$ cat src/rtl/cp0_exc_unit_pkg.sv
// rtl/cp0_exc_unit_pkg.sv - CP0 register numbers, ExcCodes, Status/Cause field indices
package cp0_exc_unit_pkg;

    // CP0 register numbers (rd field of MFC0/MTC0)
    localparam logic [4:0] CP0_BADVADDR = 5'd8;
    localparam logic [4:0] CP0_COUNT    = 5'd9;
    localparam logic [4:0] CP0_COMPARE  = 5'd11;
    localparam logic [4:0] CP0_STATUS   = 5'd12;
    localparam logic [4:0] CP0_CAUSE    = 5'd13;
    localparam logic [4:0] CP0_EPC      = 5'd14;
    localparam logic [4:0] CP0_PRID     = 5'd15;

    typedef enum logic [4:0] {
        EXC_INT  = 5'h00,
        EXC_ADEL = 5'h04,
        EXC_ADES = 5'h05,
        EXC_SYS  = 5'h08,
        EXC_BP   = 5'h09,
        EXC_RI   = 5'h0A,
        EXC_OV   = 5'h0C
    } exc_code_e;

    // Status field indices
    localparam int ST_IE    = 0;
    localparam int ST_EXL   = 1;
    localparam int ST_IM_LO = 8;
    localparam int ST_IM_HI = 15;

    // Cause field indices
    localparam int CA_EXC_LO = 2;
    localparam int CA_EXC_HI = 6;
    localparam int CA_SW_LO  = 8;   // IP[1:0], software interrupts
    localparam int CA_SW_HI  = 9;
    localparam int CA_HW_LO  = 10;  // IP[7:2], sampled every cycle
    localparam int CA_IP_LO  = 8;
    localparam int CA_IP_HI  = 15;
    localparam int CA_BD     = 31;

    // Bits an MTC0 may change
    localparam logic [31:0] STATUS_WMASK = 32'h0000_FF03;
    localparam logic [31:0] CAUSE_WMASK  = 32'h0000_0300;

    // Register value as it reads after an MTC0 of wdata through mask
    function automatic logic [31:0] wmerge(input logic [31:0] old_val,
                                           input logic [31:0] wdata,
                                           input logic [31:0] mask);
        return (old_val & ~mask) | (wdata & mask);
    endfunction

endpackage

$ cat src/rtl/cp0_timer.sv
// rtl/cp0_timer.sv - Count/Compare timer with half-rate tick and pending flag
// Ports: clk, rst (sync, active-high); count_we/compare_we gated MTC0 strobes;
//        wdata MTC0 data; count_o, compare_o, pending_o live state.
module cp0_timer (
    input  logic        clk,
    input  logic        rst,
    input  logic        count_we,
    input  logic        compare_we,
    input  logic [31:0] wdata,
    output logic [31:0] count_o,
    output logic [31:0] compare_o,
    output logic        pending_o
);

    logic [31:0] count_q;
    logic [31:0] compare_q;
    logic        tick_q;
    logic        pending_q;
    logic [31:0] count_nxt;
    logic        count_moves;

    // Count advances on every second edge (tick_q high); a Count write
    // also counts as a change so a load that lands on Compare raises pending.
    always_comb begin
        count_moves = count_we | tick_q;
        count_nxt   = count_q;
        if (count_we) begin
            count_nxt = wdata;
        end else if (tick_q) begin
            count_nxt = count_q + 32'd1;
        end
    end

    always_ff @(posedge clk) begin
        if (rst) begin
            count_q   <= '0;
            compare_q <= '0;
            tick_q    <= 1'b0;
            pending_q <= 1'b0;
        end else begin
            count_q <= count_nxt;
            tick_q  <= count_we ? 1'b0 : ~tick_q;
            if (compare_we) begin
                compare_q <= wdata;
            end
            if (compare_we) begin
                pending_q <= 1'b0;
            end else if (count_moves && (count_nxt == compare_q) && (compare_q != 32'd0)) begin
                pending_q <= 1'b1;
            end
        end
    end

    assign count_o   = count_q;
    assign compare_o = compare_q;
    assign pending_o = pending_q;

endmodule

$ cat src/rtl/cp0_exc_unit.sv
// rtl/cp0_exc_unit.sv - CP0 register file and exception/ERET arbiter at M/W
// Option macro: COUNT_TIMER_EN (Count/Compare timer; absent -> Count/Compare read 0).
// Ports: clk, rst (sync, active-high); we_i/waddr_i/wdata_i MTC0; raddr_i/rdata_o MFC0;
//        hw_int_i interrupt lines; pc_i, in_delayslot_i and exception flags of the
//        M instruction; bad_addr_i faulting data address; flush_o/newpc_o redirect;
//        status_o, cause_o, epc_o live registers; timer_int_o timer pending.
module cp0_exc_unit
    import cp0_exc_unit_pkg::*;
#(
    parameter logic [31:0] EXC_VECTOR = 32'hBFC0_0380,
    parameter logic [31:0] STATUS_RST = 32'h0040_FF00,
    parameter logic [31:0] PRID_VAL   = 32'h0000_4220
) (
    input  logic        clk,
    input  logic        rst,
    input  logic        we_i,
    input  logic [4:0]  waddr_i,
    input  logic [31:0] wdata_i,
    input  logic [4:0]  raddr_i,
    output logic [31:0] rdata_o,
    input  logic [5:0]  hw_int_i,
    input  logic [31:0] pc_i,
    input  logic        in_delayslot_i,
    input  logic        syscall_i,
    input  logic        break_i,
    input  logic        reserve_i,
    input  logic        eret_i,
    input  logic        ov_i,
    input  logic        adel_if_i,
    input  logic        adel_i,
    input  logic        ades_i,
    input  logic [31:0] bad_addr_i,
    output logic        flush_o,
    output logic [31:0] newpc_o,
    output logic [31:0] status_o,
    output logic [31:0] cause_o,
    output logic [31:0] epc_o,
    output logic        timer_int_o
);

    logic [31:0] status_q;
    logic [31:0] cause_q;
    logic [31:0] epc_q;
    logic [31:0] badvaddr_q;

    logic [31:0] count_w;
    logic [31:0] compare_w;
    logic        timer_pending_w;

    logic        int_req;
    logic        exc_taken;
    logic        eret_taken;
    exc_code_e   exc_code;
    logic        badv_we;
    logic [31:0] badv_val;
    logic        mtc0_en;

    // ------------------------------------------------------------------
    // Exception arbiter: fixed priority, interrupt first
    // ------------------------------------------------------------------
    always_comb begin
        int_req = status_q[ST_IE] & ~status_q[ST_EXL]
                & (|(cause_q[CA_IP_HI:CA_IP_LO] & status_q[ST_IM_HI:ST_IM_LO]));
        exc_taken = 1'b1;
        exc_code  = EXC_INT;
        badv_we   = 1'b0;
        badv_val  = bad_addr_i;
        if (int_req) begin
            exc_code = EXC_INT;
        end else if (adel_if_i) begin
            exc_code = EXC_ADEL;
            badv_we  = 1'b1;
            badv_val = pc_i;
        end else if (syscall_i) begin
            exc_code = EXC_SYS;
        end else if (break_i) begin
            exc_code = EXC_BP;
        end else if (reserve_i) begin
            exc_code = EXC_RI;
        end else if (ov_i) begin
            exc_code = EXC_OV;
        end else if (adel_i) begin
            exc_code = EXC_ADEL;
            badv_we  = 1'b1;
        end else if (ades_i) begin
            exc_code = EXC_ADES;
            badv_we  = 1'b1;
        end else begin
            exc_taken = 1'b0;
        end
    end

    assign eret_taken = eret_i & ~exc_taken;
    assign flush_o    = exc_taken | eret_taken;
    assign newpc_o    = exc_taken ? EXC_VECTOR : epc_q;
    // A redirecting cycle squashes the MTC0 in M along with everything else
    assign mtc0_en    = we_i & ~flush_o;

    // ------------------------------------------------------------------
    // Count/Compare timer
    // ------------------------------------------------------------------
`ifdef COUNT_TIMER_EN
    localparam logic [31:0] TIMER_WMASK = 32'hFFFF_FFFF;

    logic count_we;
    logic compare_we;

    assign count_we   = mtc0_en && (waddr_i == CP0_COUNT);
    assign compare_we = mtc0_en && (waddr_i == CP0_COMPARE);

    cp0_timer u_timer (
        .clk        (clk),
        .rst        (rst),
        .count_we   (count_we),
        .compare_we (compare_we),
        .wdata      (wdata_i),
        .count_o    (count_w),
        .compare_o  (compare_w),
        .pending_o  (timer_pending_w)
    );
`else
    localparam logic [31:0] TIMER_WMASK = 32'h0000_0000;

    assign count_w         = '0;
    assign compare_w       = '0;
    assign timer_pending_w = 1'b0;
`endif

    // ------------------------------------------------------------------
    // Register state
    // ------------------------------------------------------------------
    always_ff @(posedge clk) begin
        if (rst) begin
            status_q   <= STATUS_RST;
            cause_q    <= '0;
            epc_q      <= '0;
            badvaddr_q <= '0;
        end else begin
            // Timer folds onto the top hardware line
            cause_q[CA_IP_HI:CA_HW_LO] <= {hw_int_i[5] | timer_pending_w, hw_int_i[4:0]};
            if (exc_taken) begin
                status_q[ST_EXL]              <= 1'b1;
                cause_q[CA_EXC_HI:CA_EXC_LO]  <= exc_code;
                // Nested exception keeps the original return point
                if (!status_q[ST_EXL]) begin
                    epc_q          <= in_delayslot_i ? (pc_i - 32'd4) : pc_i;
                    cause_q[CA_BD] <= in_delayslot_i;
                end
                if (badv_we) begin
                    badvaddr_q <= badv_val;
                end
            end else if (eret_taken) begin
                status_q[ST_EXL] <= 1'b0;
            end else if (mtc0_en) begin
                case (waddr_i)
                    CP0_STATUS: status_q <= wmerge(status_q, wdata_i, STATUS_WMASK);
                    CP0_CAUSE:  cause_q[CA_SW_HI:CA_SW_LO] <= wdata_i[CA_SW_HI:CA_SW_LO];
                    CP0_EPC:    epc_q <= wdata_i;
                    default:    ;
                endcase
            end
        end
    end

    // ------------------------------------------------------------------
    // MFC0 read with same-cycle MTC0 bypass
    // ------------------------------------------------------------------
    logic [31:0] rd_raw;
    logic [31:0] rd_mask;

    always_comb begin
        rd_raw  = '0;
        rd_mask = '0;
        case (raddr_i)
            CP0_BADVADDR: rd_raw = badvaddr_q;
            CP0_COUNT:    begin rd_raw = count_w;   rd_mask = TIMER_WMASK;  end
            CP0_COMPARE:  begin rd_raw = compare_w; rd_mask = TIMER_WMASK;  end
            CP0_STATUS:   begin rd_raw = status_q;  rd_mask = STATUS_WMASK; end
            CP0_CAUSE:    begin rd_raw = cause_q;   rd_mask = CAUSE_WMASK;  end
            CP0_EPC:      begin rd_raw = epc_q;     rd_mask = 32'hFFFF_FFFF; end
            CP0_PRID:     rd_raw = PRID_VAL;
            default:      rd_raw = '0;
        endcase
        rdata_o = rd_raw;
        if (we_i && (waddr_i == raddr_i)) begin
            rdata_o = wmerge(rd_raw, wdata_i, rd_mask);
        end
    end

    assign status_o    = status_q;
    assign cause_o     = cause_q;
    assign epc_o       = epc_q;
    assign timer_int_o = timer_pending_w;

endmodule

$ cat config.mk
export PLATFORM = ihp-sg13g2
export DESIGN_NAME = cp0_exc_unit
export DESIGN_NICKNAME = d
export VERILOG_FILES = /design/src/rtl/cp0_exc_unit_pkg.sv /design/src/rtl/cp0_timer.sv /design/src/rtl/cp0_exc_unit.sv
export SDC_FILE = /design/constraint.sdc
export NUM_CORES = 1
export LEC_CHECK = 0
export ABC_AREA = 1
export BUFFER_PORTS_ARGS = -buffer_cell sg13g2_buf_2
export CAP_MARGIN = 10
export CORE_ASPECT_RATIO = 2
export CORE_MARGIN = 24
export CORE_UTILIZATION = 51
export CTS_BUF_LIST = sg13g2_buf_16
export DETAILED_ROUTE_END_ITERATION = 6
export PLACE_DENSITY = 0.92
export SKIP_CTS_REPAIR_TIMING = 1
export SYNTH_ARGS = -nofsm -noshare
export SYNTH_HDL_FRONTEND = slang
export SYNTH_SLANG_ARGS = --single-unit
$ cat constraint.sdc
create_clock -name clk -period 1.45 [get_ports clk]
set_input_delay 0.0725 -clock clk [delete_from_list [all_inputs] [get_ports clk]]
set_output_delay 0.0725 -clock clk [all_outputs]
set_load 0.02 [all_outputs]
==> impl_metrics.prom, run 1 <==
# TYPE chip_impl_metric gauge
chip_impl_metric{name="floorplan.die_area",unit="um2"} 40000
chip_impl_metric{name="ctsLongestPathBuffers",unit=""} 2
chip_impl_metric{name="finalCriticalPeriod",unit="ns"} 1.53
chip_impl_metric{name="syn_inst",unit=""} 952
chip_impl_metric{name="clock.fmax",unit="MHz"} 653
chip_impl_metric{name="total_setup_violations_reported_at_the_end_of_the_flow",unit=""} 57
chip_impl_metric{name="tightest_pin_transition",unit="ns"} 0.310
chip_impl_metric{name="reg2reg_depth",unit=""} 14
chip_impl_metric{name="yosys.cell_types.count",unit=""} 32
chip_impl_metric{name="share_of_synthesized_area_occupied_by_flip_flops_and_latches",unit="%"} 37.2
chip_impl_info{name="ys.flop_type",value="sg13g2_dfrbpq_1"} 1
chip_impl_info{name="reg2reg_to",value="epc_o[16]"} 1
chip_impl_metric{name="grt_overflow",unit=""} 0
chip_impl_metric{name="synth_simple_gate_area_share",unit="%"} 27.0
chip_impl_metric{name="grt_first_pass_wirelength",unit="um"} 59800
chip_impl_metric{name="post_drt_wl_per_cell",unit="um"} 33.1
chip_impl_metric{name="drv_fanout",unit=""} 1
chip_impl_info{name="tritoncts",value="built"} 1
chip_impl_metric{name="synth.cell_area",unit="um2"} 11500
chip_impl_metric{name="syn_avg_cell_area",unit="um2"} 12.0
chip_impl_metric{name="cts-buffers-inserted",unit=""} 17
chip_impl_metric{name="detailed_place.area",unit="um2"} 15000
chip_impl_info{name="holdCritPathClass",value="in2reg"} 1
chip_impl_metric{name="place_congestion",unit=""} 0.629
chip_impl_metric{name="post-route-worst-setup-slack",unit="ns"} -0.0822
chip_impl_metric{name="die_height",unit="um"} 260
chip_impl_metric{name="clkSinkCount",unit=""} 87
chip_impl_info{name="worstSetupStartpointType",value="primary input"} 1
chip_impl_metric{name="finalClockSkew",unit="ns"} 0.00351
chip_impl_metric{name="areaGrowthSynthToFinish",unit="%"} 48.8
chip_impl_metric{name="cts.reportedPaths.clkPinSlew",unit="ns"} 0.02
chip_impl_metric{name="antenna_cells",unit=""} 0
chip_impl_info{name="leading_area_contributor_after_synthesis",value="sg13g2_dfrbpq_1"} 1
chip_impl_metric{name="vias",unit=""} 8972
chip_impl_metric{name="cts.htree.levels",unit=""} 4
chip_impl_metric{name="critical_path_peak_fanout",unit=""} 7
chip_impl_metric{name="max-slew-margin-rel",unit="%"} 87.6
chip_impl_metric{name="drt_drc_violations_left",unit=""} 0
chip_impl_info{name="outcome",value="finished with violations"} 1
chip_impl_metric{name="drv.max_cap_violation_count",unit=""} 0
chip_impl_info{name="worstSetupEndpointType",value="output port"} 1
chip_impl_metric{name="design_area",unit="um2"} 17100
chip_impl_info{name="yosysMostFrequentCell",value="sg13g2_o21ai_1"} 1
chip_impl_metric{name="powerDensity",unit="nW/um2"} 411
chip_impl_metric{name="post-dp-hpwl",unit="um"} 35600
chip_impl_metric{name="final_hold_viol_count",unit=""} 0
chip_impl_metric{name="fin_tns_setup",unit="ns"} -2.03
chip_impl_metric{name="min_delay_path_depth",unit=""} 2
chip_impl_info{name="critPathKind",value="in2out"} 1
chip_impl_metric{name="coreArea",unit="um2"} 22000
chip_impl_metric{name="critical_path_arrival",unit="ns"} 1.46
chip_impl_metric{name="io-pin-count",unit=""} 286
chip_impl_metric{name="tap-cell-count",unit=""} 0
chip_impl_metric{name="register_area",unit="um2"} 4290
chip_impl_metric{name="firstDrtPassIters",unit=""} 5
chip_impl_info{name="clock_tree.root_cell",value="sg13g2_buf_16"} 1
chip_impl_metric{name="port_buffers",unit=""} 243
chip_impl_info{name="crit-reg2reg-launch",value="cause_o[14]"} 1
chip_impl_info{name="synthTopCellsByArea",value="sg13g2_dfrbpq_1 37%, sg13g2_o21ai_1 11%, sg13g2_a21oi_1 9.5%, sg13g2_nand2_1 8.8%, sg13g2_nor2_1 5.1%"} 1
chip_impl_info{name="synth_comb_area_leader",value="simple AND/OR/NAND/NOR gates"} 1
chip_impl_metric{name="final_number_of_max_transition_violations",unit=""} 0
chip_impl_metric{name="route.antenna.remaining_nets",unit=""} 0
chip_impl_metric{name="yosys_warnings",unit=""} 1
chip_impl_metric{name="ff2ff_setup_slack",unit="ns"} -0.08
chip_impl_metric{name="number_of_antenna_violations_at_the_first_check_in_global_routing",unit=""} 0
chip_impl_metric{name="number_of_core_rows",unit=""} 55
chip_impl_info{name="grt_setup_unrepaired",value="true"} 1
chip_impl_info{name="violations",value="max-fanout violations, negative setup slack"} 1
chip_impl_metric{name="ir_worst_vdd",unit="mV"} 9.75
chip_impl_metric{name="fin_hold_ws",unit="ns"} 0.0420
chip_impl_metric{name="critical_path_required",unit="ns"} 1.38
chip_impl_metric{name="final.fill_count",unit=""} 865
chip_impl_metric{name="drive_above_1_share",unit="%"} 29.2
chip_impl_metric{name="synth_compound_area_share",unit="%"} 22.6
chip_impl_metric{name="largest_net_degree_at_the_start_of_global_routing",unit=""} 17
chip_impl_metric{name="finalCritPeriodShare",unit="%"} 106
chip_impl_metric{name="drt_iter0_markers",unit=""} 1094
chip_impl_info{name="last_element_of_the_critical_path",value="rdata_o[24]"} 1
chip_impl_metric{name="clk_latency_worst_skew_pair",unit="ns"} 0.22
chip_impl_metric{name="grt_pass1_vias",unit=""} 7738
chip_impl_info{name="critical_path.startpoint",value="raddr_i[1]"} 1
chip_impl_metric{name="muxShareOfSynthArea",unit="%"} 0.317
chip_impl_metric{name="finish.net_count",unit=""} 1532
chip_impl_metric{name="drt-vias-per-instance",unit=""} 6.32
chip_impl_metric{name="chipWidth",unit="um"} 154
chip_impl_info{name="synth_common_cells",value="143 x sg13g2_o21ai_1, 139 x sg13g2_nand2_1, 120 x sg13g2_a21oi_1"} 1
chip_impl_metric{name="grt_util_all_layers",unit="%"} 13.9
chip_impl_metric{name="wirelength",unit="um"} 46900
chip_impl_metric{name="synth.ff_latch_count",unit=""} 87
chip_impl_metric{name="synthDominantCellAreaShare",unit="%"} 37.2
chip_impl_metric{name="multi_input_comb_area",unit="um2"} 6060
chip_impl_metric{name="total_leakage_power",unit="nW"} 469
chip_impl_metric{name="initial_core_util",unit="%"} 52.2
chip_impl_metric{name="yosys.area_share.xor_xnor",unit="%"} 0.760
## layout by cell type (no fill, tap or decap), drive strengths merged, types with 4 or more instances in the layout
master and n:
a21oi 121, nor3 18, nor2 88, dlygate4sd3 6, nand3b 4, nand3 26
nand2 142, nor2b 52, buf 416, nor4 9, tielo 41, inv 118
o21ai 143, a22oi 17, dfrbpq 87, tiehi 88, nand2b 28
## per-stage QoR
| step | worst slack, ns | util, % | instances | power [mW] |
|---|---|---|---|---|
| CTS | -0.495 | 72.3 | 1393 | 6.89 |
| detailed placement | -0.222 | 68.4 | 1362 | 4.34 |
| floorplan | -0.00218 | - | 1079 | 3.94 |
| global placement | -0.0368 | 68.3 | 1360 | 4.32 |
| global route | -0.165 | 77.7 | 1420 | 7.19 |
| finish | -0.0822 | 77.7 | 1420 | 7.02 |
## cell type report
cell class                 instances  share of cell area, %
clock buffer                      17                   4.52
clock inverter                    14                  0.447
inverter                         104                   3.41
multi-input combinational        664                   35.5
sequential                        87                   25.2
tie                              129                   5.49
timing repair buffer             405                   25.5
## metal layers
metal   part of all wire, %  GRT usage [%]  wire length, um  vias to the layer above
Metal1                    -              -                -                     3938
Metal2                   43           35.4            20300                     4079
Metal3                   39           19.2            18500                      931
Metal4                   17           3.19             8030                       24
Metal5                 0.21              0               98                        -
## cell families (layout without fill, tap and decap cells)
group	after synthesis	count (layout)
mux	2	2
compound gates	281	281
other cells	2	129
flops	87	87
xor+xnor	6	6
simple gates	375	375
buf+inv	199	540
## where the power goes
group	internal (mW)	switching, mW
registers	3.38	0.0860
logic	0.380	0.613
clock network	1.72	0.836
total	5.48	1.53
## state kept, by name, summed over array words and instances, names as in the netlist
| register | flops |
|---|---|
| badvaddr_q | 32 |
| epc_o | 32 |
| cause_o | 13 |
| status_o | 10 |
## worst max-delay path, stage by stage
cell and delay [ns]:
sg13g2_buf_2 0.11, sg13g2_inv_1 0.09, sg13g2_nor2_1 0.05, sg13g2_nor4_1 0.19, sg13g2_nand2_1 0.17, sg13g2_buf_4 0.14, sg13g2_buf_1 0.13, sg13g2_buf_1 0.16
sg13g2_o21ai_1 0.14, sg13g2_o21ai_1 0.08, sg13g2_buf_2 0.11
## how the worst min path moves through the flow
stage	start	to	slack, ns
after floorplan	hw_int_i[0]	cause_o[10]	0.16
after global placement	hw_int_i[3]	cause_o[13]	0.23
after detailed placement	hw_int_i[0]	cause_o[10]	0.23
after CTS	hw_int_i[3]	cause_o[13]	-0.01
after global routing	rst	cause_o[14]	0.03
final	rst	cause_o[14]	0.04
(Power assumes the default switching activity.)
==> inputs of run 2 (changes only) <==
--- a/config.mk
+++ b/config.mk
@@ -14,6 +14,7 @@
 export CTS_BUF_LIST = sg13g2_buf_16
 export DETAILED_ROUTE_END_ITERATION = 6
 export PLACE_DENSITY = 0.92
+export REMOVE_ABC_BUFFERS = 1
 export SKIP_CTS_REPAIR_TIMING = 1
 export SYNTH_ARGS = -nofsm -noshare
 export SYNTH_HDL_FRONTEND = slang
==> impl_metrics.prom, run 2 (synthesized netlist as in run 1, its figures left out) <==
# TYPE chip_impl_metric gauge
chip_impl_info{name="outcome",value="finished with violations"} 1
chip_impl_info{name="violations",value="max-fanout violations, negative setup slack"} 1
chip_impl_metric{name="final.fill_count",unit=""} 873
chip_impl_metric{name="floorplan.die_area",unit="um2"} 40000
chip_impl_metric{name="grt_pass1_vias",unit=""} 7766
chip_impl_metric{name="port_buffers",unit=""} 243
chip_impl_metric{name="ff2ff_setup_slack",unit="ns"} -0.29
chip_impl_metric{name="tap-cell-count",unit=""} 0
chip_impl_metric{name="ir_worst_vdd",unit="mV"} 9.74
chip_impl_metric{name="finalClockSkew",unit="ns"} 0.00603
chip_impl_metric{name="wirelength",unit="um"} 47500
chip_impl_metric{name="initial_core_util",unit="%"} 52.2
chip_impl_metric{name="tightest_pin_transition",unit="ns"} 0.323
chip_impl_metric{name="final_core_utilization",unit="%"} 78.7
chip_impl_metric{name="grt_util_all_layers",unit="%"} 13.6
chip_impl_metric{name="critical_path_required",unit="ns"} 1.50
chip_impl_metric{name="vias",unit=""} 9153
chip_impl_info{name="hp-start",value="rst"} 1
chip_impl_info{name="crit-reg2reg-launch",value="cause_o[8]"} 1
chip_impl_metric{name="dp_worst_setup_slack",unit="ns"} -0.107
chip_impl_metric{name="grt_overflow",unit=""} 0
chip_impl_metric{name="critical_path_peak_fanout",unit=""} 8
chip_impl_metric{name="route.antenna.remaining_nets",unit=""} 0
chip_impl_metric{name="number_of_core_rows",unit=""} 55
chip_impl_info{name="critPathKind",value="reg2reg"} 1
chip_impl_metric{name="coreArea",unit="um2"} 22000
chip_impl_metric{name="finalCriticalPeriod",unit="ns"} 1.74
chip_impl_metric{name="final_hold_viol_count",unit=""} 0
chip_impl_metric{name="number_of_antenna_violations_at_the_first_check_in_global_routing",unit=""} 0
chip_impl_metric{name="firstDrtPassIters",unit=""} 5
chip_impl_metric{name="grt.metal4_usage",unit="%"} 1.99
chip_impl_metric{name="ctsLongestPathBuffers",unit=""} 2
chip_impl_metric{name="clk_latency_worst_skew_pair",unit="ns"} 0.22
chip_impl_metric{name="largest_net_degree_at_the_start_of_global_routing",unit=""} 17
chip_impl_metric{name="finalCritPeriodShare",unit="%"} 120
chip_impl_metric{name="powerDensity",unit="nW/um2"} 408
chip_impl_info{name="clock_tree.root_cell",value="sg13g2_buf_16"} 1
chip_impl_metric{name="drive_above_1_share",unit="%"} 29.2
chip_impl_metric{name="drt-vias-per-instance",unit=""} 6.42
chip_impl_metric{name="drv_fanout",unit=""} 1
chip_impl_metric{name="post-route-worst-setup-slack",unit="ns"} -0.291
chip_impl_info{name="layout_common_cells",value="259 x sg13g2_buf_2, 143 x sg13g2_o21ai_1, 112 x sg13g2_nand2_1"} 1
chip_impl_metric{name="critical_path_arrival",unit="ns"} 1.80
chip_impl_info{name="worstSetupStartpointType",value="register"} 1
chip_impl_metric{name="drt_drc_violations_left",unit=""} 0
chip_impl_metric{name="total_leakage_power",unit="nW"} 457
chip_impl_metric{name="final_number_of_max_transition_violations",unit=""} 0
chip_impl_metric{name="cts.htree.levels",unit=""} 4
chip_impl_metric{name="cts.reportedPaths.clkPinSlew",unit="ns"} 0.03
chip_impl_metric{name="drt_iter0_markers",unit=""} 1181
chip_impl_metric{name="drv.max_cap_violation_count",unit=""} 0
chip_impl_metric{name="post-dp-hpwl",unit="um"} 33300
chip_impl_metric{name="grtUsagemetal2",unit="%"} 34.0
chip_impl_info{name="reg2reg_to",value="epc_o[0]"} 1
chip_impl_metric{name="max-slew-margin-rel",unit="%"} 87.1
chip_impl_metric{name="clkSinkCount",unit=""} 87
chip_impl_metric{name="clock.fmax",unit="MHz"} 574
chip_impl_metric{name="cts-buffers-inserted",unit=""} 17
chip_impl_metric{name="post_drt_wl_per_cell",unit="um"} 33.3
chip_impl_metric{name="antenna_cells",unit=""} 0
chip_impl_metric{name="total_setup_violations_reported_at_the_end_of_the_flow",unit=""} 104
chip_impl_metric{name="min_delay_path_depth",unit=""} 2
chip_impl_info{name="globalRoute.busiestLayer",value="Metal2"} 1
chip_impl_metric{name="finish.net_count",unit=""} 1543
chip_impl_info{name="worstSetupEndpointType",value="register"} 1
chip_impl_info{name="grt_setup_unrepaired",value="true"} 1
chip_impl_info{name="mostFrequentLayoutCell",value="sg13g2_buf_2"} 1
chip_impl_metric{name="die_height",unit="um"} 260
chip_impl_metric{name="areaGrowthSynthToFinish",unit="%"} 50.8
chip_impl_info{name="worstHoldEndpoint",value="cause_o[10]"} 1
chip_impl_metric{name="reg2reg_depth",unit=""} 14
chip_impl_info{name="tritoncts",value="built"} 1
chip_impl_metric{name="chipWidth",unit="um"} 154
chip_impl_info{name="holdCritPathClass",value="in2reg"} 1
chip_impl_metric{name="io-pin-count",unit=""} 286
chip_impl_metric{name="grt_util_metal3",unit="%"} 20.1
chip_impl_metric{name="place_congestion",unit=""} 0.625
chip_impl_metric{name="grt_first_pass_wirelength",unit="um"} 59400
-- run 2: worst max-delay path by stage --
stage,startpoint,to
after floorplan,status_o[9],epc_o[23]
after global placement,cause_o[11],epc_o[29]
after detailed placement,cause_o[11],epc_o[31]
after CTS,cause_o[11],newpc_o[11]
after global routing,cause_o[8],epc_o[0]
final,cause_o[8],epc_o[0]
-- run 2: area by class of cell --
class / instances / area (um2) / area share (%)
clock buffers: 17 / 771 / 4.46
tie cells: 129 / 936 / 5.42
multi-input cells: 664 / 6050 / 35.0
clock inverters: 9 / 49.0 / 0.283
flip-flops and latches: 87 / 4270 / 24.7
repair buffers: 416 / 4630 / 26.8
inverters: 104 / 586 / 3.39
-- run 2: routing by layer --
layer   part of all wire, %  wire (um)
Metal2                   42      19900
Metal3                   40      19100
Metal5                 0.50        239
Metal4                   17       8200
-- run 2: per-stage QoR --
stage | power (mW) | std cells | hold WS, ns | cell area [um2] | setup TNS (ns)
2_1_floorplan | 3.88 | 984 | 0.125 | 11600 | -103.28
3_3_place_gp | 4.29 | 1373 | 0.226 | 15200 | -0.582
3_5_place_dp | 4.31 | 1373 | 0.231 | 15200 | -2.67
4_1_cts | 6.83 | 1399 | -0.0199 | 16000 | -12.50
5_1_grt | 7.21 | 1426 | -0.000366 | 17300 | -20.85
6_report | 7.05 | 1426 | 0.0340 | 17300 | -11.14
-- run 2: report_power, final --
group / switching [mW] / total (mW) / internal, mW
Combinational: 0.610 / 1.02 / 0.408
Sequential: 0.0778 / 3.46 / 3.38
Clock: 0.861 / 2.57 / 1.71
Total: 1.55 / 7.05 / 5.50
-- run 2: worst max-delay path, stage by stage (launching register included) --
cell             delay (ns)
sg13g2_dfrbpq_1        0.20
sg13g2_nand2_1         0.07
sg13g2_nand2_1         0.09
sg13g2_nor2_2          0.08
sg13g2_nand2_2         0.07
sg13g2_nand2_2         0.05
sg13g2_buf_2           0.09
sg13g2_nand4_1         0.16
sg13g2_nor2_2          0.14
sg13g2_nand2_2         0.10
sg13g2_nand2_2         0.12
sg13g2_buf_16          0.12
sg13g2_buf_8           0.07
sg13g2_nor2_1          0.04
sg13g2_nor3_1          0.16
==> inputs of run 3 (changes only) <==
==> constraint.sdc (replaced) <==
create_clock -name clk -period 1.45 [get_ports clk]
set_input_delay 0.0725 -clock clk [delete_from_list [all_inputs] [get_ports clk]]
set_output_delay 0.0725 -clock clk [all_outputs]
set_load 0.01 [all_outputs]
==> impl_metrics.prom, run 3 (synthesized netlist as in run 1, its figures left out) <==
# TYPE chip_impl_metric gauge
chip_impl_metric{name="wirelength",unit="um"} 46600
chip_impl_info{name="clock_tree.root_cell",value="sg13g2_buf_16"} 1
chip_impl_metric{name="grt_util_all_layers",unit="%"} 13.1
chip_impl_metric{name="grt_pass1_vias",unit=""} 7522
chip_impl_metric{name="grt_overflow",unit=""} 0
chip_impl_metric{name="max-slew-margin-rel",unit="%"} 89.6
chip_impl_info{name="worstSetupEndpointType",value="register"} 1
chip_impl_info{name="mostFrequentLayoutCell",value="sg13g2_buf_2"} 1
chip_impl_info{name="outcome",value="finished with violations"} 1
chip_impl_info{name="violations",value="max-fanout violations, negative setup slack"} 1
chip_impl_metric{name="worst_path_largest_cell_delay",unit="ns"} 0.20
chip_impl_metric{name="critical_path_peak_fanout",unit=""} 6
chip_impl_metric{name="final_core_utilization",unit="%"} 80.7
chip_impl_metric{name="largest_net_degree_at_the_start_of_global_routing",unit=""} 17
chip_impl_metric{name="initial_core_util",unit="%"} 52.2
chip_impl_info{name="layout_common_cells",value="264 x sg13g2_buf_2, 143 x sg13g2_o21ai_1, 114 x sg13g2_nand2_1"} 1
chip_impl_metric{name="post_drt_wl_per_cell",unit="um"} 32.3
chip_impl_metric{name="areaGrowthSynthToFinish",unit="%"} 54.5
chip_impl_metric{name="finalCritPeriodShare",unit="%"} 114
chip_impl_metric{name="powerDensity",unit="nW/um2"} 395
chip_impl_metric{name="design_area",unit="um2"} 17700
chip_impl_metric{name="clk_latency_worst_skew_pair",unit="ns"} 0.22
chip_impl_metric{name="vias",unit=""} 8991
chip_impl_metric{name="final.fill_count",unit=""} 797
chip_impl_metric{name="total_setup_violations_reported_at_the_end_of_the_flow",unit=""} 102
chip_impl_metric{name="routed_length_on_metal3",unit="um"} 19000
chip_impl_metric{name="place_congestion",unit=""} 0.631
chip_impl_metric{name="total_leakage_power",unit="nW"} 450
chip_impl_metric{name="place.detailed.instances",unit=""} 1372
chip_impl_metric{name="route.antenna.remaining_nets",unit=""} 0
chip_impl_metric{name="post-route-worst-setup-slack",unit="ns"} -0.202
chip_impl_info{name="critPathKind",value="reg2reg"} 1
chip_impl_metric{name="clkSinkCount",unit=""} 87
chip_impl_info{name="grt_setup_unrepaired",value="true"} 1
chip_impl_info{name="crit_path_cell_trace",value="nand2_2 > nand2_2 > nor2_2 > nand2_2 > nand2_2 > nand2_2 > nor2b_2 > buf_8 > buf_8 > buf_16 > buf_1 > a21oi_1 > nor2b_1 > nor3_1"} 1
chip_impl_metric{name="cts.reportedPaths.clkPinSlew",unit="ns"} 0.03
chip_impl_metric{name="drt-vias-per-instance",unit=""} 6.24
chip_impl_metric{name="clock.fmax",unit="MHz"} 605
chip_impl_info{name="worstSetupStartpointType",value="register"} 1
chip_impl_metric{name="fin_tns_setup",unit="ns"} -8.15
chip_impl_metric{name="die_height",unit="um"} 260
chip_impl_metric{name="register_area",unit="um2"} 4270
chip_impl_metric{name="cts.htree.levels",unit=""} 4
chip_impl_metric{name="drive_above_1_share",unit="%"} 29.9
chip_impl_metric{name="finish.net_count",unit=""} 1559
chip_impl_metric{name="number_of_core_rows",unit=""} 55
chip_impl_info{name="holdCritPathClass",value="in2reg"} 1
chip_impl_metric{name="ctsLongestPathBuffers",unit=""} 2
chip_impl_metric{name="coreArea",unit="um2"} 22000
chip_impl_metric{name="drv.max_cap_violation_count",unit=""} 0
chip_impl_metric{name="drv_fanout",unit=""} 1
chip_impl_info{name="worst_path_slowest_cell",value="sg13g2_dfrbpq_1"} 1
chip_impl_metric{name="tap-cell-count",unit=""} 0
chip_impl_metric{name="multi_input_comb_area",unit="um2"} 6060
chip_impl_metric{name="number_of_antenna_violations_at_the_first_check_in_global_routing",unit=""} 0
chip_impl_metric{name="post-dp-hpwl",unit="um"} 33100
chip_impl_metric{name="cts-buffers-inserted",unit=""} 17
chip_impl_metric{name="finalCriticalPeriod",unit="ns"} 1.65
chip_impl_metric{name="critical_path_arrival",unit="ns"} 1.71
chip_impl_metric{name="tightest_pin_transition",unit="ns"} 0.260
chip_impl_metric{name="firstDrtPassIters",unit=""} 5
chip_impl_metric{name="chipWidth",unit="um"} 154
chip_impl_metric{name="critical_path_required",unit="ns"} 1.51
chip_impl_metric{name="port_buffers",unit=""} 243
chip_impl_metric{name="final_hold_viol_count",unit=""} 0
chip_impl_metric{name="drt_drc_violations_left",unit=""} 0
chip_impl_metric{name="finalPower",unit="mW"} 6.99
chip_impl_metric{name="finalClockSkew",unit="ns"} 0.00702
chip_impl_metric{name="antenna_cells",unit=""} 0
chip_impl_info{name="top_cell_by_count_worst_path",value="sg13g2_nand2_2"} 1
chip_impl_info{name="tritoncts",value="built"} 1
chip_impl_metric{name="final_number_of_max_transition_violations",unit=""} 0
chip_impl_metric{name="floorplan.die_area",unit="um2"} 40000
chip_impl_metric{name="post_layout_nonfiller_instances",unit=""} 1442
chip_impl_metric{name="io-pin-count",unit=""} 286
chip_impl_metric{name="grt_first_pass_wirelength",unit="um"} 57000
chip_impl_metric{name="metal4_length",unit="um"} 6750
chip_impl_metric{name="metal2Wirelength",unit="um"} 20700
chip_impl_metric{name="drt_iter0_markers",unit=""} 1037
chip_impl_metric{name="ir_worst_vdd",unit="mV"} 8.93
chip_impl_metric{name="detailed_place.area",unit="um2"} 15200
[run 3: layer usage]
layer   share of wire (%)  GRT usage, %
Metal5               0.31             0
Metal2                 44          32.7
Metal3                 41          19.4
Metal4                 14          1.77
[run 3: area by class of cell]
class | count | share of cell area [%]
multi-input combinational | 664 | 34.2
timing repair buffer | 432 | 28.5
sequential | 87 | 24.1
tie | 129 | 5.29
clock buffer | 17 | 4.35
inverter | 104 | 3.29
clock inverter | 9 | 0.277
[run 3: worst paths after layout]
path,start,to,slack [ns],depth (start not counted)
setup / recovery,status_o[13],epc_o[12],-0.20,14
hold / removal,hw_int_i[4],cause_o[14],0.009,2
setup reg to reg,status_o[13],epc_o[12],-0.20,14
hold reg to reg,badvaddr_q[14],badvaddr_q[14],0.32,2
[run 3: stage by stage]
step / worst slack [ns] / hold slack (ns)
final: -0.202 / 0.00894
after global routing: -0.296 / -0.00450
after CTS: -0.302 / -0.0137
after detailed placement: -0.112 / 0.229
after global placement: -0.0732 / 0.228
after floorplan: -1.87 / 0.125
[run 3: worst max-delay path: cells and delay by family, from the launching register on]
family	cells	cell delay (ns)
simple gates	9	0.82
buf+inv	4	0.39
flops	1	0.20
compound gates	1	0.08
[run 3: power breakdown]
part           internal (mW)  total [mW]  switching, mW
sequential              3.38        3.46         0.0771
combinational          0.428       0.981          0.553
clock                   1.71        2.56          0.847
total                   5.52        6.99           1.48
